This design was run with a modified .lib file in place of the original IHP SG13G2 PDK's. Gate delays, capacitances and power were changed (see the excerpt below), so these are not the results of the original IHP SG13G2. The PDK's .lef, .gds and wire RC files are unchanged.

===== src/rtl/axis_buf_pkg.sv =====
// Shared constants and helpers for the AXI-Stream packet buffer.
package axis_buf_pkg;

   // Values accepted by the PACKET_MODE parameter
   localparam int unsigned MODE_CUT_THROUGH = 0;
   localparam int unsigned MODE_PACKET      = 1;

   // Width of a counter that must hold values 0..depth inclusive
   function automatic int unsigned cnt_width(input int unsigned depth);
      return $clog2(depth + 1);
   endfunction

endpackage


===== src/rtl/axis_buf_ram.sv =====
// Beat storage: register array, one synchronous write port, one asynchronous read port.
module axis_buf_ram
   import axis_buf_pkg::*;
#(
   parameter int unsigned WIDTH = 37,
   parameter int unsigned DEPTH = 8,
   parameter int unsigned AW    = 3
) (
   input  logic             clk_i,
   input  logic             wr_en_i,
   input  logic [AW-1:0]    wr_addr_i,
   input  logic [WIDTH-1:0] wr_data_i,
   input  logic [AW-1:0]    rd_addr_i,
   output logic [WIDTH-1:0] rd_data_o
);

   logic [WIDTH-1:0] mem_q [DEPTH];

   // Store the incoming beat; contents are deliberately not reset
   always_ff @(posedge clk_i) begin
      if (wr_en_i) begin
         mem_q[wr_addr_i] <= wr_data_i;
      end
   end

   assign rd_data_o = mem_q[rd_addr_i];

endmodule


===== src/rtl/axis_packet_buffer.sv =====
// AXI-Stream circular FIFO with cut-through or store-and-forward presentation.
module axis_packet_buffer
   import axis_buf_pkg::*;
#(
   parameter int unsigned DATA_WIDTH  = 32,
   parameter int unsigned DEPTH       = 8,
   parameter int unsigned PACKET_MODE = 0
) (
   input  logic                         axis_aclk,
   input  logic                         axis_areset,
   input  logic [DATA_WIDTH-1:0]        s01_axis_tdata,
   input  logic [DATA_WIDTH/8-1:0]      s01_axis_tstrb,
   input  logic                         s01_axis_tvalid,
   input  logic                         s01_axis_tlast,
   output logic                         s01_axis_tready,
   input  logic                         m01_axis_tready,
   output logic [DATA_WIDTH-1:0]        m01_axis_tdata,
   output logic [DATA_WIDTH/8-1:0]      m01_axis_tstrb,
   output logic                         m01_axis_tvalid,
   output logic                         m01_axis_tlast,
   output logic [$clog2(DEPTH+1)-1:0]   fill_level,
   output logic [$clog2(DEPTH+1)-1:0]   pkt_count,
   output logic                         oversize_err
);

   localparam int unsigned SW = DATA_WIDTH / 8;
   localparam int unsigned WW = DATA_WIDTH + SW + 1;
   localparam int unsigned PW = $clog2(DEPTH);
   localparam int unsigned CW = cnt_width(DEPTH);

   logic [PW-1:0] wr_ptr_q, wr_ptr_d;
   logic [PW-1:0] rd_ptr_q, rd_ptr_d;
   logic [CW-1:0] fill_q, fill_d;
   logic [CW-1:0] pkt_q, pkt_d;
   logic          release_q, release_d;
   logic          oversize_q, oversize_d;

   logic          s_ready;
   logic          m_valid;
   logic          wr_en, rd_en;
   logic          wr_last, rd_last;
   logic          head_last;
   logic          overflow_hit;
   logic [WW-1:0] wr_word, rd_word;

   // Modulo-DEPTH pointer advance; DEPTH need not be a power of two
   function automatic logic [PW-1:0] ptr_inc(input logic [PW-1:0] p);
      return (p == PW'(DEPTH - 1)) ? '0 : p + 1'b1;
   endfunction

   assign s_ready   = !axis_areset && (fill_q < CW'(DEPTH));
   assign m_valid   = !axis_areset && (fill_q != '0) &&
                      ((PACKET_MODE == MODE_CUT_THROUGH) || (pkt_q != '0) || release_q);
   assign wr_en     = s01_axis_tvalid && s_ready;
   assign rd_en     = m_valid && m01_axis_tready;
   assign head_last = rd_word[0];
   assign wr_last   = wr_en && s01_axis_tlast;
   assign rd_last   = rd_en && head_last;

   // Full with no complete packet held: the packet can never complete in
   // store-and-forward, so it is released as cut-through and flagged.
   assign overflow_hit = (PACKET_MODE == MODE_PACKET) && (fill_q == CW'(DEPTH)) && (pkt_q == '0);

   assign wr_word = {s01_axis_tdata, s01_axis_tstrb, s01_axis_tlast};

   axis_buf_ram #(
      .WIDTH (WW),
      .DEPTH (DEPTH),
      .AW    (PW)
   ) u_ram (
      .clk_i     (axis_aclk),
      .wr_en_i   (wr_en),
      .wr_addr_i (wr_ptr_q),
      .wr_data_i (wr_word),
      .rd_addr_i (rd_ptr_q),
      .rd_data_o (rd_word)
   );

   // Next-state for pointers, occupancy counters and release/error flags
   always_comb begin
      wr_ptr_d   = wr_ptr_q;
      rd_ptr_d   = rd_ptr_q;
      fill_d     = fill_q;
      pkt_d      = pkt_q;
      release_d  = release_q;
      oversize_d = oversize_q | overflow_hit;

      if (wr_en) begin
         wr_ptr_d = ptr_inc(wr_ptr_q);
      end
      if (rd_en) begin
         rd_ptr_d = ptr_inc(rd_ptr_q);
      end

      case ({wr_en, rd_en})
         2'b10:   fill_d = fill_q + 1'b1;
         2'b01:   fill_d = fill_q - 1'b1;
         default: fill_d = fill_q;
      endcase

      case ({wr_last, rd_last})
         2'b10:   pkt_d = pkt_q + 1'b1;
         2'b01:   pkt_d = pkt_q - 1'b1;
         default: pkt_d = pkt_q;
      endcase

      // overflow_hit implies no tlast is stored, so it cannot coincide with rd_last
      if (rd_last) begin
         release_d = 1'b0;
      end else if (overflow_hit) begin
         release_d = 1'b1;
      end
   end

   // State register with synchronous reset
   always_ff @(posedge axis_aclk) begin
      if (axis_areset) begin
         wr_ptr_q   <= '0;
         rd_ptr_q   <= '0;
         fill_q     <= '0;
         pkt_q      <= '0;
         release_q  <= 1'b0;
         oversize_q <= 1'b0;
      end else begin
         wr_ptr_q   <= wr_ptr_d;
         rd_ptr_q   <= rd_ptr_d;
         fill_q     <= fill_d;
         pkt_q      <= pkt_d;
         release_q  <= release_d;
         oversize_q <= oversize_d;
      end
   end

   assign s01_axis_tready = s_ready;
   assign m01_axis_tvalid = m_valid;
   assign m01_axis_tdata  = m_valid ? rd_word[WW-1:SW+1] : '0;
   assign m01_axis_tstrb  = m_valid ? rd_word[SW:1]      : '0;
   assign m01_axis_tlast  = m_valid ? head_last          : 1'b0;
   assign fill_level      = fill_q;
   assign pkt_count       = pkt_q;
   assign oversize_err    = oversize_q;

endmodule


===== config.mk =====
export PLATFORM = ihp-sg13g2
export DESIGN_NAME = axis_packet_buffer
export DESIGN_NICKNAME = d
export VERILOG_FILES = /design/src/rtl/axis_buf_pkg.sv /design/src/rtl/axis_buf_ram.sv /design/src/rtl/axis_packet_buffer.sv
export SDC_FILE = /design/constraint.sdc
export NUM_CORES = 1
export LEC_CHECK = 0
export BUFFER_PORTS_ARGS = -buffer_cell sg13g2_buf_2
export CAP_MARGIN = 10
export CORE_MARGIN = 20
export CORE_UTILIZATION = 60
export CTS_BUF_LIST = sg13g2_buf_4
export CTS_CLUSTER_SIZE = 5
export DETAILED_ROUTE_END_ITERATION = 12
export LIB_FILES = /design/modified/sg13g2_stdcell_typ_1p20V_25C.lib
export PLACE_DENSITY = 0.82
export SLEW_MARGIN = 20
export SYNTH_ARGS = -nofsm -noshare
export SYNTH_HDL_FRONTEND = slang
export SYNTH_HIERARCHICAL = 1
export SYNTH_SLANG_ARGS = --single-unit

===== constraint.sdc =====
create_clock -name axis_aclk -period 1.7 [get_ports axis_aclk]
set_input_delay 0.085 -clock axis_aclk [delete_from_list [all_inputs] [get_ports axis_aclk]]
set_output_delay 0.085 -clock axis_aclk [all_outputs]
set_load 0.05 [all_outputs]

===== ihp-sg13g2_excerpts/config.mk =====
# Excerpt of ihp-sg13g2/config.mk
# The design's config.mk overrides what is set with ?=.
export DONT_USE_CELLS += \
sg13g2_lgcp_1 \
sg13g2_sighold \
sg13g2_slgcp_1 \
sg13g2_dfrbp_2
export IO_PLACER_V ?= Metal2
export IO_PLACER_H ?= Metal3
export CORE_MARGIN ?= 17.5
export PLACE_DENSITY ?= 0.65
export MIN_ROUTING_LAYER    ?= Metal2
export MAX_ROUTING_LAYER    ?= Metal5

===== ihp-sg13g2_excerpts/tech.lef =====
# Excerpt of ihp-sg13g2/lef/sg13g2_tech.lef
LAYER Metal2
  TYPE ROUTING ;
  DIRECTION VERTICAL ;
  PITCH 0.48 ;
  WIDTH 0.20 ;
END Metal2
LAYER Metal3
  TYPE ROUTING ;
  DIRECTION HORIZONTAL ;
  PITCH 0.42 ;
  WIDTH 0.20 ;
END Metal3
LAYER Metal4
  TYPE ROUTING ;
  DIRECTION VERTICAL ;
  PITCH 0.48 ;
  WIDTH 0.20 ;
END Metal4
LAYER Metal5
  TYPE ROUTING ;
  DIRECTION HORIZONTAL ;
  PITCH 0.42 ;
  WIDTH 0.20 ;
END Metal5
# Excerpt of ihp-sg13g2/lef/sg13g2_stdcell.lef
SITE CoreSite
  CLASS CORE ;
  SIZE 0.48 BY 3.78 ;
END CoreSite

===== ihp-sg13g2_excerpts/setRC.tcl =====
# Excerpt of ihp-sg13g2/setRC.tcl
# kohm/um and pF/um, for estimates until the routed wires are extracted.
set_layer_rc -layer Metal2 -resistance 2.53519E-03 -capacitance 1.69121E-04
set_layer_rc -layer Metal3 -resistance 1.54329E-03 -capacitance 1.82832E-04
set_layer_rc -layer Metal4 -resistance 6.31424E-04 -capacitance 1.66454E-04
set_layer_rc -layer Metal5 -resistance 6.84051E-04 -capacitance 8.57431E-05
set_wire_rc -signal -resistance 2.07259E-03 -capacitance 1.73072E-04
set_wire_rc -clock -resistance 2.48603E-03 -capacitance 1.44812E-04

===== ihp-sg13g2_excerpts/modified/cells.lib =====
/* modified .lib: these are not the original PDK's values */
/* An excerpt, not the whole library; the values are the modified ones that the flow read. Cells:
   for some kinds of gate, the type with the most instances after synthesis (run 1). Some cells of
   the worst setup path after layout (run 1) are included. Some of that path's arcs have their delay
   table, with only the index points near the path's slews and loads. Where several tables fit an
   arc's edges, the slowest sets its delay; tables that set no delay on this path are left out.
   Further tables are examples, with their first few index points only. Everything else is left out.
   */
/* /design/modified/sg13g2_stdcell_typ_1p20V_25C.lib (modified) */
library (sg13g2_stdcell_typ_1p20V_25C) {
  delay_model : table_lookup;
  capacitive_load_unit (1,pf);
  leakage_power_unit : "1pW";
  time_unit : "1ns";
  voltage_unit : "1V";
  input_threshold_pct_fall : 50;
  input_threshold_pct_rise : 50;
  nom_voltage : 1.2;
  output_threshold_pct_fall : 50;
  output_threshold_pct_rise : 50;
  slew_lower_threshold_pct_fall : 20;
  slew_lower_threshold_pct_rise : 20;
  slew_upper_threshold_pct_fall : 80;
  slew_upper_threshold_pct_rise : 80;
  power_lut_template (POWER_7x7ds1) {
    variable_1 : input_transition_time;
    variable_2 : total_output_net_capacitance;
  }
  lu_table_template (TIMING_DELAY_7x7ds1) {
    variable_1 : input_net_transition;
    variable_2 : total_output_net_capacitance;
  }
  power_lut_template (passive_POWER_7x1ds1) {
    variable_1 : input_transition_time;
  }
  cell (sg13g2_a21oi_1) {
    area : 9.072;
    cell_leakage_power : 107.608;
    pin (Y) {
      direction : "output";
      function : "!((A1*A2)+B1)";
      timing () {
        related_pin : "A1";
        timing_sense : negative_unate;
        timing_type : combinational;
        cell_rise (TIMING_DELAY_7x7ds1) {
          index_1 ("0.0186, 0.0966");
          index_2 ("0.001, 0.0234");
          values ( \
            "0.0483175, 0.184064", \
            "0.0748272, 0.217497" \
          );
        }
      }
    }
    pin (A1) {
      direction : "input";
      capacitance : 0.00247141;
    }
    pin (A2) {
      direction : "input";
      capacitance : 0.00250058;
    }
    pin (B1) {
      direction : "input";
      capacitance : 0.0023602;
    }
  }
  cell (sg13g2_and2_1) {
    area : 9.072;
    cell_leakage_power : 83.9421;
    pin (X) {
      direction : "output";
      function : "(A*B)";
      internal_power () {
        related_pin : "B";
        rise_power (POWER_7x7ds1) {
          index_1 ("0.0186, 0.0966, 0.174");
          index_2 ("0.001, 0.0234");
          values ( \
            "0.00762843, 0.00802133", \
            "0.00738776, 0.00773947", \
            "0.00734391, 0.0076371" \
          );
        }
      }
    }
    pin (A) {
      direction : "input";
      capacitance : 0.00183064;
    }
    pin (B) {
      direction : "input";
      capacitance : 0.00182601;
    }
  }
  cell (sg13g2_and2_2) {
    area : 10.8864;
    pin (X) {
      direction : "output";
      function : "(A*B)";
      timing () {
        related_pin : "B";
        timing_sense : positive_unate;
        timing_type : combinational;
        cell_fall (TIMING_DELAY_7x7ds1) {
          index_1 ("0.0186, 0.0966, 0.174");
          index_2 ("0.001, 0.0468, 0.078");
          values ( \
            "0.0640674, 0.119687, 0.150249", \
            "0.0981656, 0.154532, 0.185124", \
            "0.122317, 0.180431, 0.211131" \
          );
        }
      }
    }
    pin (A) {
      direction : "input";
      capacitance : 0.00182782;
    }
    pin (B) {
      direction : "input";
      capacitance : 0.00183832;
    }
  }
  cell (sg13g2_buf_1) {
    area : 7.2576;
    cell_leakage_power : 78.3251;
    pin (X) {
      direction : "output";
      function : "A";
    }
    pin (A) {
      direction : "input";
      capacitance : 0.00212759;
    }
  }
  cell (sg13g2_buf_2) {
    area : 9.072;
    pin (X) {
      direction : "output";
      function : "A";
      timing () {
        related_pin : "A";
        timing_sense : positive_unate;
        timing_type : combinational;
        cell_rise (TIMING_DELAY_7x7ds1) {
          index_1 ("0.0186, 0.0966, 0.174");
          index_2 ("0.001, 0.0468, 0.078");
          values ( \
            "0.0835418, 0.188041, 0.253251", \
            "0.139328, 0.245437, 0.310576", \
            "0.175422, 0.283739, 0.348977" \
          );
        }
      }
    }
    pin (A) {
      direction : "input";
      capacitance : 0.0024621;
    }
  }
  cell (sg13g2_dfrbpq_1) {
    area : 48.9888;
    cell_leakage_power : 490.095;
    pin (Q) {
      direction : "output";
      function : "IQ";
    }
    pin (CLK) {
      direction : "input";
      capacitance : 0.00240962;
      internal_power () {
        rise_power (passive_POWER_7x1ds1) {
          index_1 ("0.0186, 0.0966");
          values ( \
            "0.0194424, 0.0187625" \
          );
        }
      }
    }
    pin (D) {
      direction : "input";
      capacitance : 0.00123507;
    }
    pin (RESET_B) {
      direction : "input";
      capacitance : 0.00442539;
    }
    ff (IQ,IQN) {
      clear : "RESET_B'";
      clocked_on : "CLK";
      next_state : "D";
    }
  }
  cell (sg13g2_dfrbpq_2) {
    area : 50.8032;
    pin (Q) {
      direction : "output";
      function : "IQ";
      timing () {
        related_pin : "CLK";
        timing_sense : non_unate;
        timing_type : rising_edge;
        cell_rise (TIMING_DELAY_7x7ds1) {
          index_1 ("0.0186, 0.0966, 0.174");
          index_2 ("0.001, 0.0468");
          values ( \
            "0.207674, 0.296664", \
            "0.254235, 0.343213", \
            "0.286087, 0.375045" \
          );
        }
      }
    }
    pin (CLK) {
      direction : "input";
      capacitance : 0.00241778;
    }
    pin (D) {
      direction : "input";
      capacitance : 0.00123825;
    }
    pin (RESET_B) {
      direction : "input";
      capacitance : 0.00446373;
    }
    ff (IQ,IQN) {
      clear : "RESET_B'";
      clocked_on : "CLK";
      next_state : "D";
    }
  }
  cell (sg13g2_inv_1) {
    area : 5.4432;
    cell_leakage_power : 40.322;
    pin (Y) {
      direction : "output";
      function : "!(A)";
      timing () {
        related_pin : "A";
        timing_sense : negative_unate;
        timing_type : combinational;
        cell_rise (TIMING_DELAY_7x7ds1) {
          index_1 ("0.0186, 0.0966, 0.174");
          index_2 ("0.001, 0.0234");
          values ( \
            "0.0259115, 0.10697", \
            "0.0501901, 0.160498", \
            "0.0623187, 0.202898" \
          );
        }
      }
    }
    pin (A) {
      direction : "input";
      capacitance : 0.00217926;
    }
  }
  cell (sg13g2_mux2_1) {
    area : 18.144;
    cell_leakage_power : 201.998;
    pin (X) {
      direction : "output";
      function : "(!S*A0)+(S*A1)";
      timing () {
        related_pin : "A1";
        timing_sense : positive_unate;
        timing_type : combinational;
        cell_fall (TIMING_DELAY_7x7ds1) {
          index_1 ("0.0186, 0.0966, 0.174");
          index_2 ("0.001, 0.0234, 0.039");
          values ( \
            "0.0766249, 0.135697, 0.165335", \
            "0.101653, 0.161505, 0.191298", \
            "0.120632, 0.182163, 0.212173" \
          );
        }
      }
      internal_power () {
        related_pin : "S";
        rise_power (POWER_7x7ds1) {
          index_1 ("0.0186, 0.0966");
          index_2 ("0.001, 0.0234");
          values ( \
            "0.0104383, 0.010876", \
            "0.0103332, 0.0107487" \
          );
        }
      }
    }
    pin (A0) {
      direction : "input";
      capacitance : 0.00225225;
    }
    pin (A1) {
      direction : "input";
      capacitance : 0.00233653;
    }
    pin (S) {
      direction : "input";
      capacitance : 0.00409075;
    }
  }
  cell (sg13g2_mux4_1) {
    area : 38.1024;
    pin (X) {
      direction : "output";
      function : "(A0*(!S0*!S1))+(A1*(S0*!S1))+(A2*(!S0*S1))+(A3*(S0*S1))";
      timing () {
        related_pin : "S0";
        timing_sense : negative_unate;
        timing_type : combinational;
        when : "(A2 * !A3 * S1)";
        cell_fall (TIMING_DELAY_7x7ds1) {
          index_1 ("0.0186, 0.0966, 0.174");
          index_2 ("0.001, 0.0234");
          values ( \
            "0.15392, 0.217865", \
            "0.185198, 0.249032", \
            "0.205151, 0.268916" \
          );
        }
      }
    }
    pin (A0) {
      direction : "input";
      capacitance : 0.00225374;
    }
    pin (A1) {
      direction : "input";
      capacitance : 0.00223539;
    }
    pin (A2) {
      direction : "input";
      capacitance : 0.00225265;
    }
    pin (A3) {
      direction : "input";
      capacitance : 0.00230268;
    }
    pin (S0) {
      direction : "input";
      capacitance : 0.00668151;
    }
    pin (S1) {
      direction : "input";
      capacitance : 0.00406462;
    }
  }
  cell (sg13g2_nand2b_1) {
    area : 9.072;
    cell_leakage_power : 132.477;
    pin (Y) {
      direction : "output";
      function : "!(!A_N*B)";
      timing () {
        related_pin : "A_N";
        timing_sense : positive_unate;
        timing_type : combinational;
        cell_rise (TIMING_DELAY_7x7ds1) {
          index_1 ("0.0186, 0.0966, 0.174");
          index_2 ("0.001, 0.0234, 0.039");
          values ( \
            "0.0427137, 0.0964017, 0.132089", \
            "0.0700617, 0.124218, 0.160058", \
            "0.0873095, 0.141961, 0.177745" \
          );
        }
      }
    }
    pin (A_N) {
      direction : "input";
      capacitance : 0.00186101;
    }
    pin (B) {
      direction : "input";
      capacitance : 0.00251106;
    }
  }
  cell (sg13g2_nor2_1) {
    area : 7.2576;
    cell_leakage_power : 59.7049;
    pin (Y) {
      direction : "output";
      function : "!(A+B)";
      timing () {
        related_pin : "A";
        timing_sense : negative_unate;
        timing_type : combinational;
        cell_rise (TIMING_DELAY_7x7ds1) {
          index_1 ("0.0186, 0.0966");
          index_2 ("0.001, 0.0234, 0.039");
          values ( \
            "0.060405, 0.249, 0.378282", \
            "0.0944793, 0.293818, 0.423534" \
          );
        }
      }
    }
    pin (A) {
      direction : "input";
      capacitance : 0.00249336;
    }
    pin (B) {
      direction : "input";
      capacitance : 0.00239363;
    }
  }
  cell (sg13g2_o21ai_1) {
    area : 9.072;
    cell_leakage_power : 126.64;
    pin (Y) {
      direction : "output";
      function : "!((A1+A2)*B1)";
      timing () {
        related_pin : "A1";
        timing_sense : negative_unate;
        timing_type : combinational;
        cell_rise (TIMING_DELAY_7x7ds1) {
          index_1 ("0.0186, 0.0966");
          index_2 ("0.001, 0.0234");
          values ( \
            "0.0521364, 0.174429", \
            "0.0743717, 0.199705" \
          );
        }
      }
    }
    pin (A1) {
      direction : "input";
      capacitance : 0.00333783;
    }
    pin (A2) {
      direction : "input";
      capacitance : 0.00330719;
    }
    pin (B1) {
      direction : "input";
      capacitance : 0.00317753;
    }
  }
  cell (sg13g2_or2_1) {
    area : 9.072;
    cell_leakage_power : 66.6391;
    pin (X) {
      direction : "output";
      function : "(A+B)";
      timing () {
        related_pin : "A";
        timing_sense : positive_unate;
        timing_type : combinational;
        cell_rise (TIMING_DELAY_7x7ds1) {
          index_1 ("0.0186, 0.0966, 0.174");
          index_2 ("0.001, 0.0234, 0.039");
          values ( \
            "0.0479117, 0.10399, 0.140908", \
            "0.0795008, 0.136024, 0.172987", \
            "0.0998725, 0.157134, 0.194063" \
          );
        }
      }
    }
    pin (A) {
      direction : "input";
      capacitance : 0.0017775;
    }
    pin (B) {
      direction : "input";
      capacitance : 0.00165393;
    }
  }
  cell (sg13g2_tiehi) {
    area : 7.2576;
    cell_leakage_power : 30.775;
    pin (L_HI) {
      direction : "output";
      function : "1";
    }
  }
  cell (sg13g2_xnor2_1) {
    area : 14.5152;
    cell_leakage_power : 114.913;
    pin (Y) {
      direction : "output";
      function : "!(A^B)";
      timing () {
        related_pin : "A";
        timing_sense : non_unate;
        timing_type : combinational;
        cell_rise (TIMING_DELAY_7x7ds1) {
          index_1 ("0.0186, 0.0966, 0.174");
          index_2 ("0.001, 0.0234, 0.039");
          values ( \
            "0.0456927, 0.156589, 0.232131", \
            "0.0688278, 0.18361, 0.259458", \
            "0.0831996, 0.206948, 0.283452" \
          );
        }
      }
    }
    pin (A) {
      direction : "input";
      capacitance : 0.00584666;
    }
    pin (B) {
      direction : "input";
      capacitance : 0.00529184;
    }
  }
}

The following results are with the modified .lib, not the original.
-- Cells and area after synthesis (run 1), for the excerpt's cell types
- cells by type (cell type ; count ; area (µm²)):
    mux2_1 ; 339 ; 6150.8
    dfrbpq_1 ; 310 ; 15186.5
    mux4_1 ; 74 ; 2819.6
    buf_1 ; 47 ; 341.1
    and2_1 ; 39 ; 353.8
    nor2_1 ; 13 ; 94.3
    nand2b_1 ; 8 ; 72.6
    o21ai_1 ; 7 ; 63.5
    buf_2 ; 6 ; 54.4
    inv_1 ; 6 ; 32.7
    xnor2_1 ; 4 ; 58.1
    a21oi_1 ; 4 ; 36.3
    or2_1 ; 2 ; 18.1
    tiehi ; 2 ; 14.5
    other types (21) ; 96 ; 1897.7
    all cells ; 957 ; 27194.1

-- Cell delays on the worst setup path of the routed design (run 1)
Loads are pin plus wire capacitance. Wire resistance can move a delay away from a plain table lookup.
- path kind: reg-to-output
- launch clock arrival: 0.6484 ns
- arc by arc (cell type ; arc ; transitions ; wire delay to the input (ns) ; input transition (ns) ; fanout ; output load (pF) ; arc delay (ns) ; arrival at the output (ns)):
    dfrbpq_2 ; CLK -> Q ; rise -> rise ; 0.0000 ; 0.0561 ; 3 ; 0.0318 ; 0.2896 ; 0.9380
    buf_8 ; A -> X ; rise -> rise ; 0.0003 ; 0.0932 ; 6 ; 0.0652 ; 0.1743 ; 1.1126
    buf_8 ; A -> X ; rise -> rise ; 0.0023 ; 0.0693 ; 8 ; 0.0772 ; 0.1642 ; 1.2791
    buf_2 ; A -> X ; rise -> rise ; 0.0005 ; 0.0764 ; 2 ; 0.0190 ; 0.1664 ; 1.4461
    mux4_1 ; S0 -> X ; rise -> fall ; 0.0001 ; 0.0748 ; 1 ; 0.0062 ; 0.1911 ; 1.6373
    mux2_1 ; A1 -> X ; fall -> fall ; 0.0001 ; 0.0368 ; 1 ; 0.0054 ; 0.0940 ; 1.7314
    and2_2 ; B -> X ; fall -> fall ; 0.0000 ; 0.0324 ; 1 ; 0.0177 ; 0.0903 ; 1.8218
    buf_16 ; A -> X ; fall -> fall ; 0.0003 ; 0.0357 ; 1 ; 0.0527 ; 0.1197 ; 1.9417
- arrival time: 1.9425 ns
- data required time: 1.6150 ns
- path slack: -0.3275 ns

The following results are with the modified .lib, not the original.
==> results of run 1 <==
[worst register-to-register path: stages, from the launching register on]
cell and delay (ns):
sg13g2_dfrbpq_1 0.24, sg13g2_buf_1 0.12, sg13g2_nand2b_1 0.10, sg13g2_nor2_2 0.17
sg13g2_nand2_1 0.11, sg13g2_nor2_2 0.21, sg13g2_buf_8 0.22, sg13g2_buf_16 0.14
sg13g2_mux2_1 0.12
[cells in the mapped netlist (all sizes together)]
master / instances / area [um2]
a21oi: 4 / 36.3
a221oi: 1 / 14.5
a22oi: 3 / 32.5
and2: 39 / 354
and3: 1 / 12.7
and4: 1 / 14.5
buf: 100 / 1760
dfrbpq: 310 / 15200
inv: 6 / 32.7
mux2: 339 / 6150
mux4: 74 / 2820
nand2: 3 / 21.8
nand2b: 9 / 87.1
nand3: 5 / 45.4
nand3b: 3 / 38.1
nand4: 3 / 32.7
nor2: 20 / 171
nor2b: 7 / 63.5
nor3: 5 / 45.4
nor4: 3 / 43.5
o21ai: 7 / 63.5
or2: 2 / 18.1
or3: 1 / 12.7
or4: 1 / 14.5
tiehi: 2 / 14.5
tielo: 1 / 7.26
xnor2: 4 / 58.1
xor2: 3 / 43.5
[timing repair]
item	4_1_cts	5_1_grt
pin swaps	17	14
hold buffers	40	0
hold endpoints to repair	310	0
endpoints found under the setup margin	39	48
setup buffers	5	3
resized for setup	106	27
[power groups by stage]
| stage | Sequential (mW) | Combinational, mW | Clock, mW |
|---|---|---|---|
| floorplan | 20.6 | 1.90 | 0 |
| global placement | 20.7 | 2.30 | 0 |
| detailed placement | 20.8 | 2.35 | 0 |
| CTS | 20.5 | 2.61 | 3.76 |
| global route | 20.5 | 2.85 | 4.08 |
| finish | 20.5 | 2.67 | 3.76 |
[area by class of cell]
class / instances / area, um2
clock buffer: 81 / 1180
clock inverter: 3 / 20.0
fill: 1642 / 11200
sequential: 310 / 15200
tie: 311 / 2260
inverter: 6 / 32.7
timing repair buffer: 238 / 4130
multi-input combinational: 538 / 10200
[per-stage QoR]
step	total power [mW]	setup slack, ns	std cells	hold slack [ns]	TNS (ns)
floorplan	22.5	0.109	1265	0.300	0
global placement	23.0	0.114	1355	0.327	0
detailed placement	23.1	0.100	1355	0.331	0
CTS	26.8	-0.341	1484	0.239	-10.38
global route	27.5	-0.484	1487	0.192	-15.41
finish	26.9	-0.328	1487	0.265	-8.42
[how the worst max path moves through the flow]
stage | from | to | slack (ns) | depth (start not counted)
finish | rd_ptr_q[2] | m01_axis_tdata[23] | -0.33 | 7
global placement | fill_level[3] | u_ram/mem_q[3][20] | 0.11 | 7
floorplan | fill_level[1] | m01_axis_tdata[17] | 0.11 | 5
CTS | fill_level[3] | m01_axis_tdata[19] | -0.34 | 6
detailed placement | fill_level[3] | u_ram/mem_q[3][20] | 0.10 | 7
global route | fill_level[1] | m01_axis_tdata[25] | -0.48 | 6
[cells by family after synthesis]
| family | Yosys count | share of synthesized area |
|---|---|---|
| multiplexers | 413 | 0.330 |
| other | 3 | 0.000801 |
| buffers and inverters | 106 | 0.0659 |
| AO/OA/AOI/OAI | 15 | 0.00540 |
| flip-flops | 310 | 0.558 |
| XOR/XNOR | 7 | 0.00374 |
| AND/OR/NAND/NOR | 103 | 0.0358 |
[registers in the layout (all words and copies together), names as in the netlist]
signal / count
wr_ptr_q: 3
u_ram/mem_q: 296
fill_level: 4
rd_ptr_q: 3
pkt_count: 4
[routing by layer]
metal   up-vias  routed length [um]  share of wire  global-route usage
Metal1     4542                   -              -                   -
Metal5        -                   0              0                   0
Metal3       50               19300           0.43               0.147
Metal2     3858               25200           0.56               0.232
Metal4        0                 229         0.0051                   0
==> impl_summary.txt, run 1 <==
----------------------------------------------------
[Worst setup path]
  Delay of the slowest cell on the worst path ... about 0.29 ns
  Category of the worst setup path capture point ... output pin
  Class of the most critical setup path ... register to output pin
  Number of buffers and inverters on the critical path ... 4
  FF-to-FF setup slack ... 0.13 ns
  Critical R2R Launch ... fill_level[3]
  Required time of the worst setup path ... roughly 1.6 ns
  Crit Reg-Reg Endpoint ... u_ram/mem_q[3][22]
  Cell depth of the worst flop-to-flop path ... 8
  Library cell appearing most often on the critical path ... sg13g2_buf_8
  Slowest stage cell, crit path ... sg13g2_dfrbpq_2
  Worst EP arrival ... 1.94 ns
  Sort of element at the start of the critical path ... register
  Crit Path Max Fanout ... 8
  Family of cells with the greatest summed delay on the critical path ... buffers and inverters
  Critical-path cell list ... buf_8 -> buf_8 -> buf_2 -> mux4_1 -> mux2_1 -> and2_2 -> buf_16

[STA]
  Unrepaired setup endpoints after global routing ... true
  Max transition margin ... 0.861
  F_max ... around 490 MHz
  Smallest setup slack after layout ... -0.328 ns
  Minimum clock period after layout ... 2.03 ns
  Setup-violating endpoint count in the final report ... 38
  Number of max-slew violations in the final report ... 0
  Post-route clock period utilization ... 1.19
  Number of hold-slack violations in the final timing report ... 0
  Max-fanout violation count ... 1
  Slew at the pin closest to its max-slew limit ... 0.348 ns
  Skew final ... 0.0185 ns

[Place]
  Cell Area, Placed ... approximately 0.03 mm2
  Number of I/O port buffers ... between 80 and 90
  Detailed placer's ending HPWL ... 32200 um
  Weighted congestion at the end of routability-driven global placement ... about 0.52

[Synth]
  Proportion of synthesized chip area in sequential cells ... 0.558
  Synthesized area ... 0.0272 mm2
  Number of instances in the synthesized netlist ... 957
  Distinct cells, synth ... 35
  Yosys synthesis warning count ... 4
  Syn_area_per_cell ... 28.4 um2
  Register bit total from synthesis ... 310

[Pwr]
  Part of the power in combinational logic ... 0.099
  Clock group share of total power ... 0.140
  Proportion of total power due to net switching ... 0.107
  Maximum resistive drop on vdd ... 0.0114 V
  Proportion of power drawn by flip-flops and latches ... 0.761
  Power Internal ... 24.0 mW
  Switching power ... 2.87 mW
  Cell leakage power ... 650 nW
  Total power density per cell area ... 814 mW/mm2

[Die]
  Floorplan Core Area ... roughly 0.044 mm2
  Count of boundary I/O pins ... 89
  Full die area ... 0.0640 mm2
  Count of standard-cell rows ... 55
  Chip Width ... 253 um
  Starting Density ... 0.615
  TAP cells ... 0
  Floorplan die height ... around 250 um

[Routing]
  Routed length per instance ... between 30 and 40 um
  Count of TritonRoute iterations in the first routing pass ... 4
  Total routed wirelength ... 44700 um
  Initial detailed-routing violation count ... 339
  Antenna viol nets, final ... 0
  Via-per-instance ratio ... 5.68
  Total via count after detailed routing ... 8450
  DRC ... 0

[Min path]
  Startpoint of the most critical hold path ... s01_axis_tdata[13]
  Depth of the worst hold-timing path ... 3
  Worst min-delay path endpoint ... u_ram/mem_q[7][18]
  Worst min-delay path class ... input port to register

[Clock network]
  Clock Tree Root ... sg13g2_buf_4
  Max H-tree Level ... 4
  CTS tree ... done
  Clock transition at the register clock pins on the worst setup and hold paths after CTS ... 0.06 ns
  Longest Clk Path Bufs ... 3
  Number of buffers inserted during clock tree synthesis ... 80
  Clock latency reported for the late side of the worst-skew pair ... 0.67 ns
  CTS sink cnt ... between 300 and 400

[Finish]
  Antenna cell count ... 0
  Final design area excluding fillers ... 0.0330 mm2
  Most frequent standard cell in the layout excluding fill and tap cells ... sg13g2_mux2_1
  Final core utilization ... 0.747
  Layout cell share with drive strength beyond 1 ... 0.184
  Most frequent cells in the layout ... sg13g2_mux2_1 (339), sg13g2_tiehi (310), sg13g2_dfrbpq_1 (306)
  Net total in the final layout ... 1526
  Layout overhead on the synthesized area ... 21.5%

[Run status]
  Failing checks ... max-fanout violations, negative setup slack
  Outcome ... finished, violations left

[Global routing]
  Number of antenna violations at the first check in global routing ... 0
  Maximum number of pins on one net before global-route repair ... 17
  Grt ovf ... 0
  Global-route wire length before repair ... 69700 um
  Number of global-route vias before repair ... 9556
  Total routing usage reported by global routing ... 0.0923

[Run]
  Max-Cap Viols ... 0

----------------------------------------------------
Power figures use the tool's default switching activity.
==> run 2: changes to the inputs <==
- CORE_UTILIZATION: 60 -> 61
- PLACE_DENSITY: 0.82 -> 0.87
The following results are with the modified .lib, not the original.
==> impl_summary.txt, run 2 (synthesis results as in run 1) <==
----------------------------------------------------
[Run status]
  Outcome ... finished, violations left
  Failing checks ... max-fanout violations, negative setup slack

[Routing]
  Routed length per instance ... 30.3 um
  Antenna viol nets, final ... 0
  Via-per-instance ratio ... 5.85
  Total via count after detailed routing ... approximately 8.8k
  Count of TritonRoute iterations in the first routing pass ... 4
  Total routed wirelength ... 45600 um
  DRC ... 0
  Initial detailed-routing violation count ... 533

[Place]
  Weighted congestion at the end of routability-driven global placement ... about 0.5
  Detailed placer's ending HPWL ... ~32000 um
  Number of I/O port buffers ... 87

[Clock network]
  CTS sink cnt ... between 300 and 400
  Max H-tree Level ... 4
  CTS tree ... done
  Clock latency reported for the late side of the worst-skew pair ... 0.66 ns
  Number of buffers inserted during clock tree synthesis ... 80
  Longest Clk Path Bufs ... 3
  Clock transition at the register clock pins on the worst setup and hold paths after CTS ... 0.06 ns
  Clock Tree Root ... sg13g2_buf_4

[Pwr]
  Total power density per cell area ... 816 mW/mm2
  Proportion of power drawn by flip-flops and latches ... 0.760
  Total Power Consumption ... 26.9 mW
  Switching power ... 2.88 mW
  Part of the power in combinational logic ... 0.101
  Cell leakage power ... approximately 640 nW
  Maximum resistive drop on vdd ... 0.00765 V
  Power Internal ... ~24 mW
  Proportion of total power due to net switching ... 0.107
  Clock group share of total power ... 0.139

[Finish]
  Net total in the final layout ... 1542
  Largest register by flop count ... u_ram/mem_q
  Layout cell share with drive strength beyond 1 ... 0.186
  Filler Cells Inserted ... 1560
  Most frequent cells in the layout ... sg13g2_mux2_1 (339), sg13g2_tiehi (310), sg13g2_dfrbpq_1 (307)
  Number of flip-flops under the largest register name ... 296
  Multi-input combinational cell area ... 0.0102 mm2
  Register cell area after layout ... between 0.015 and 0.02 mm2
  Most frequent standard cell in the layout excluding fill and tap cells ... sg13g2_mux2_1
  Antenna cell count ... 0
  Layout overhead on the synthesized area ... 21.4%

[Die]
  Floorplan Core Area ... 0.0438 mm2
  Chip Width ... roughly 250 um
  TAP cells ... 0
  Count of boundary I/O pins ... 89
  Floorplan die height ... 251 um
  Starting Density ... 0.621
  Count of standard-cell rows ... 55
  Full die area ... 0.0631 mm2

[STA]
  Post-route clock period utilization ... 1.19
  Minimum clock period after layout ... ~2.0 ns
  Number of hold-slack violations in the final timing report ... 0
  Max transition margin ... 0.811
  Unrepaired setup endpoints after global routing ... true
  Smallest setup slack after layout ... -0.322 ns
  Max-fanout violation count ... 1
  F_max ... 495 MHz
  Worst hold slack ... 0.233 ns
  Skew final ... between 0.02 and 0.03 ns
  Setup_tns ... -10.72 ns
  Setup-violating endpoint count in the final report ... 38
  Slew at the pin closest to its max-slew limit ... approximately 0.47 ns
  Number of max-slew violations in the final report ... 0

[Worst setup path]
  Critical R2R Launch ... fill_level[3]
  Crit Path Max Fanout ... 8
  Class of the most critical setup path ... register to output pin
  Category of the worst setup path capture point ... output pin
  Worst setup path start ... fill_level[2]
  Worst EP arrival ... 1.94 ns
  Sort of element at the start of the critical path ... register
  Required time of the worst setup path ... 1.62 ns

[Min path]
  Startpoint of the most critical hold path ... axis_areset
  Worst min-delay path class ... input port to register

[Global routing]
  Number of global-route vias before repair ... just under 10k
  Number of antenna violations at the first check in global routing ... 0
  Maximum number of pins on one net before global-route repair ... 17
  Grt ovf ... 0
  Global-route wire length before repair ... between 70000 and 80000 um
  Total routing usage reported by global routing ... 0.0958

[Run]
  Max-Cap Viols ... 0

----------------------------------------------------
## run 2: path summary, 6_finish.rpt
kind | endpoint | slack (ns) | cells after the start
max | m01_axis_tdata[19] | -0.32 | 6
min | pkt_count[0] | 0.23 | 4
max reg2reg | u_ram/mem_q[6][13] | 0.13 | 7
min reg2reg | u_ram/mem_q[1][32] | 0.35 | 1
## run 2: repair_timing
item	in CTS	in global routing
setup endpoints to repair	39	46
hold buffers	40	1
setup buffers	22	7
endpoints found under the hold margin	310	1
pin swaps	24	12
cloned	0	0
gates resized for setup	92	49
## run 2: power groups by stage
stage / Sequential, mW / Combinational, mW / Clock, mW
after global routing: 20.5 / 2.88 / 4.06
final: 20.5 / 2.72 / 3.75
after detailed placement: 20.8 / 2.30 / 0
after global placement: 20.7 / 2.26 / 0
after floorplan: 20.6 / 1.90 / 0
after CTS: 20.5 / 2.60 / 3.76
## run 2: stage by stage
| step | setup slack [ns] | util | std cells | area [um2] |
|---|---|---|---|---|
| after floorplan | 0.109 | - | 1265 | 29400 |
| after global placement | 0.159 | 0.683 | 1356 | 29900 |
| after detailed placement | 0.0772 | 0.683 | 1356 | 29900 |
| after CTS | -0.344 | 0.744 | 1502 | 32600 |
| after global routing | -0.511 | 0.754 | 1503 | 33000 |
| final | -0.322 | 0.754 | 1503 | 33000 |
## run 2: worst max-delay path, stage by stage (launching register included)
cell,delay [ns]
sg13g2_dfrbpq_1,0.24
sg13g2_nor4_2,0.27
sg13g2_nor2_2,0.21
sg13g2_buf_8,0.21
sg13g2_buf_16,0.14
sg13g2_and2_1,0.08
sg13g2_buf_8,0.14
## run 2: area by class of cell
class,instances,share of cell area
Sequential cell,310,0.460
Multi-Input combinational cell,538,0.310
Timing Repair Buffer,254,0.125
Tie cell,311,0.0684
Clock buffer,81,0.0356
Inverter,6,0.000989
Clock inverter,3,0.000659
## run 2: routing by layer
layer,track usage,share of wire,vias up,wire length (um)
Metal1,-,-,4580,-
Metal2,0.248,0.57,4098,26000
Metal3,0.145,0.41,120,18700
Metal4,0.00181,0.019,2,855
Metal5,0,0.000022,-,1
==> run 3: changes to the inputs <==
- PLACE_DENSITY: 0.87 -> not set
- PLACE_DENSITY_LB_ADDON: not set -> 0.25
The following results are with the modified .lib, not the original.
==> impl_summary.txt, run 3 (synthesis results as in run 1) <==
----------------------------------------------------
[Run status]
  Outcome ... finished, violations left
  Failing checks ... max-fanout violations, negative setup slack

[Routing]
  DR top layer ... Metal4
  Routed wl Metal3 ... a little under 20000 um
  Total via count after detailed routing ... 8500
  DRC ... 0
  WL Metal4 ... 465 um
  Total routed wirelength ... 44400 um
  Count of TritonRoute iterations in the first routing pass ... 4
  Antenna viol nets, final ... 0
  Initial detailed-routing violation count ... 331
  DRT Metal2 WL ... 24600 um
  Via-per-instance ratio ... 5.70
  Routed length per instance ... 29.7 um

[STA]
  Post-route clock period utilization ... 1.18
  Minimum clock period after layout ... 2.01 ns
  Setup-violating endpoint count in the final report ... 38
  Smallest setup slack after layout ... -0.307 ns
  Skew final ... 0.0381 ns
  Number of max-slew violations in the final report ... 0
  Max-fanout violation count ... 1
  Number of hold-slack violations in the final timing report ... 0
  F_max ... 498 MHz
  Unrepaired setup endpoints after global routing ... true
  Worst hold slack ... 0.0933 ns
  Max transition margin ... 0.898
  Slew at the pin closest to its max-slew limit ... 0.256 ns

[Finish]
  Number of flip-flops under the largest register name ... 296
  Final design area excluding fillers ... 0.0330 mm2
  Filler Cells Inserted ... 1639
  Most frequent standard cell in the layout excluding fill and tap cells ... sg13g2_mux2_1
  Net total in the final layout ... 1531
  Largest register by flop count ... u_ram/mem_q
  Layout overhead on the synthesized area ... 21.4%
  Most frequent cells in the layout ... sg13g2_mux2_1 (339), sg13g2_tiehi (310), sg13g2_dfrbpq_1 (306)
  Layout cell share with drive strength beyond 1 ... 0.184
  Antenna cell count ... 0

[Clock network]
  Clock Tree Root ... sg13g2_buf_4
  Clock latency reported for the late side of the worst-skew pair ... 0.67 ns
  CTS sink cnt ... 310
  Number of buffers inserted during clock tree synthesis ... 80
  CTS tree ... done
  Longest Clk Path Bufs ... 3
  Clock transition at the register clock pins on the worst setup and hold paths after CTS ... 0.06 ns
  Max H-tree Level ... 4

[Worst setup path]
  Worst EP arrival ... 1.92 ns
  Class of the most critical setup path ... register to output pin
  Cell depth of the worst flop-to-flop path ... 7
  Critical R2R Launch ... fill_level[3]
  Sort of element at the start of the critical path ... register
  Required time of the worst setup path ... 1.62 ns
  Category of the worst setup path capture point ... output pin
  FF-to-FF setup slack ... 0.18 ns
  Crit Reg-Reg Endpoint ... u_ram/mem_q[0][29]
  Crit Path Max Fanout ... 7

[Die]
  Chip Width ... 251 um
  Starting Density ... 0.621
  Floorplan die height ... 251 um
  Full die area ... around 0.063 mm2
  Count of standard-cell rows ... 55
  Floorplan Core Area ... 0.0438 mm2
  TAP cells ... 0
  Count of boundary I/O pins ... 89

[Pwr]
  Total power density per cell area ... between 800 and 900 mW/mm2
  Maximum resistive drop on vdd ... 0.00770 V
  Cell leakage power ... ~630 nW

[Global routing]
  Maximum number of pins on one net before global-route repair ... 17
  Number of antenna violations at the first check in global routing ... 0
  Number of global-route vias before repair ... 9636
  Grt ovf ... 0
  Total routing usage reported by global routing ... 0.0943
  Global-route wire length before repair ... 68900 um

[Place]
  Weighted congestion at the end of routability-driven global placement ... slightly below 0.5
  Cell Area, Placed ... between 0.03 and 0.04 mm2
  Detailed placer's ending HPWL ... 31600 um
  Number of I/O port buffers ... 87

[Min path]
  Worst min-delay path class ... input port to register
  Worst min-delay path endpoint ... u_ram/mem_q[7][10]
  Depth of the worst hold-timing path ... 5
  Startpoint of the most critical hold path ... axis_areset

[Run]
  Max-Cap Viols ... 0

----------------------------------------------------
[run 3: changes by cell type in the layout (fill, tap and decap cells not counted), moves of 5 or more]
| cell | delta |
|---|---|
| sg13g2_and2_2 | -5 |
| sg13g2_buf_1 | -12 |
| sg13g2_buf_8 | +6 |
| sg13g2_buf_4 | +9 |
| sg13g2_buf_2 | -12 |
| sg13g2_and2_1 | +5 |
[run 3: metrics by stage]
step | power, mW | TNS (ns) | setup slack, ns | util | std cells
2_1_floorplan | 22.5 | 0 | 0.109 | - | 1265
3_3_place_gp | 23.0 | 0 | 0.171 | 0.688 | 1357
3_5_place_dp | 23.1 | 0 | 0.105 | 0.688 | 1357
4_1_cts | 26.9 | -11.17 | -0.353 | 0.751 | 1491
5_1_grt | 27.5 | -16.62 | -0.516 | 0.754 | 1492
6_report | 26.9 | -9.13 | -0.307 | 0.754 | 1492
[run 3: worst max-delay path: stages, from the launching register on]
cell             delay (ns)
sg13g2_dfrbpq_2        0.25
sg13g2_nor4_2          0.24
sg13g2_nor2_2          0.20
sg13g2_buf_8           0.20
sg13g2_buf_2           0.14
sg13g2_and2_1          0.07
sg13g2_buf_4           0.15
[run 3: power by group]
part | total, mW | switching, mW | internal (mW)
Sequential | 20.5 | 0.379 | 20.1
Combinational | 2.65 | 0.864 | 1.79
Clock | 3.78 | 1.64 | 2.15
[run 3: how the worst max path moves through the flow]
stage | startpoint | to
after floorplan | fill_level[1] | m01_axis_tdata[17]
after global placement | rd_ptr_q[1] | m01_axis_tdata[0]
after detailed placement | fill_level[3] | u_ram/mem_q[3][0]
after CTS | fill_level[1] | m01_axis_tdata[25]
after global routing | fill_level[1] | m01_axis_tdata[25]
final | fill_level[1] | m01_axis_tdata[25]
[run 3: cell type report]
| type | count | area (um2) | area share |
|---|---|---|---|
| timing repair buffer | 243 | 4140 | 0.125 |
| inverter | 6 | 32.7 | 0.000989 |
| clock inverter | 3 | 21.8 | 0.000659 |
| sequential | 310 | 15200 | 0.460 |
| tie | 311 | 2260 | 0.0684 |
| clock buffer | 81 | 1180 | 0.0356 |
| multi-input combinational | 538 | 10200 | 0.309 |
[run 3: timing repair]
| action | CTS | global route |
|---|---|---|
| setup buffers | 10 | 2 |
| setup endpoints to repair | 39 | 138 |
| endpoints found under the hold margin | 310 | 0 |
| gates cloned | 0 | 0 |
| hold buffers | 40 | 0 |
| pin swaps | 16 | 11 |
| resized for setup | 111 | 15 |
[run 3: metal layers]
layer | up-vias | track usage
Metal3 | 80 | 0.152
Metal5 | - | 0
Metal1 | 4561 | -
Metal2 | 3859 | 0.234
Metal4 | 0 | 0
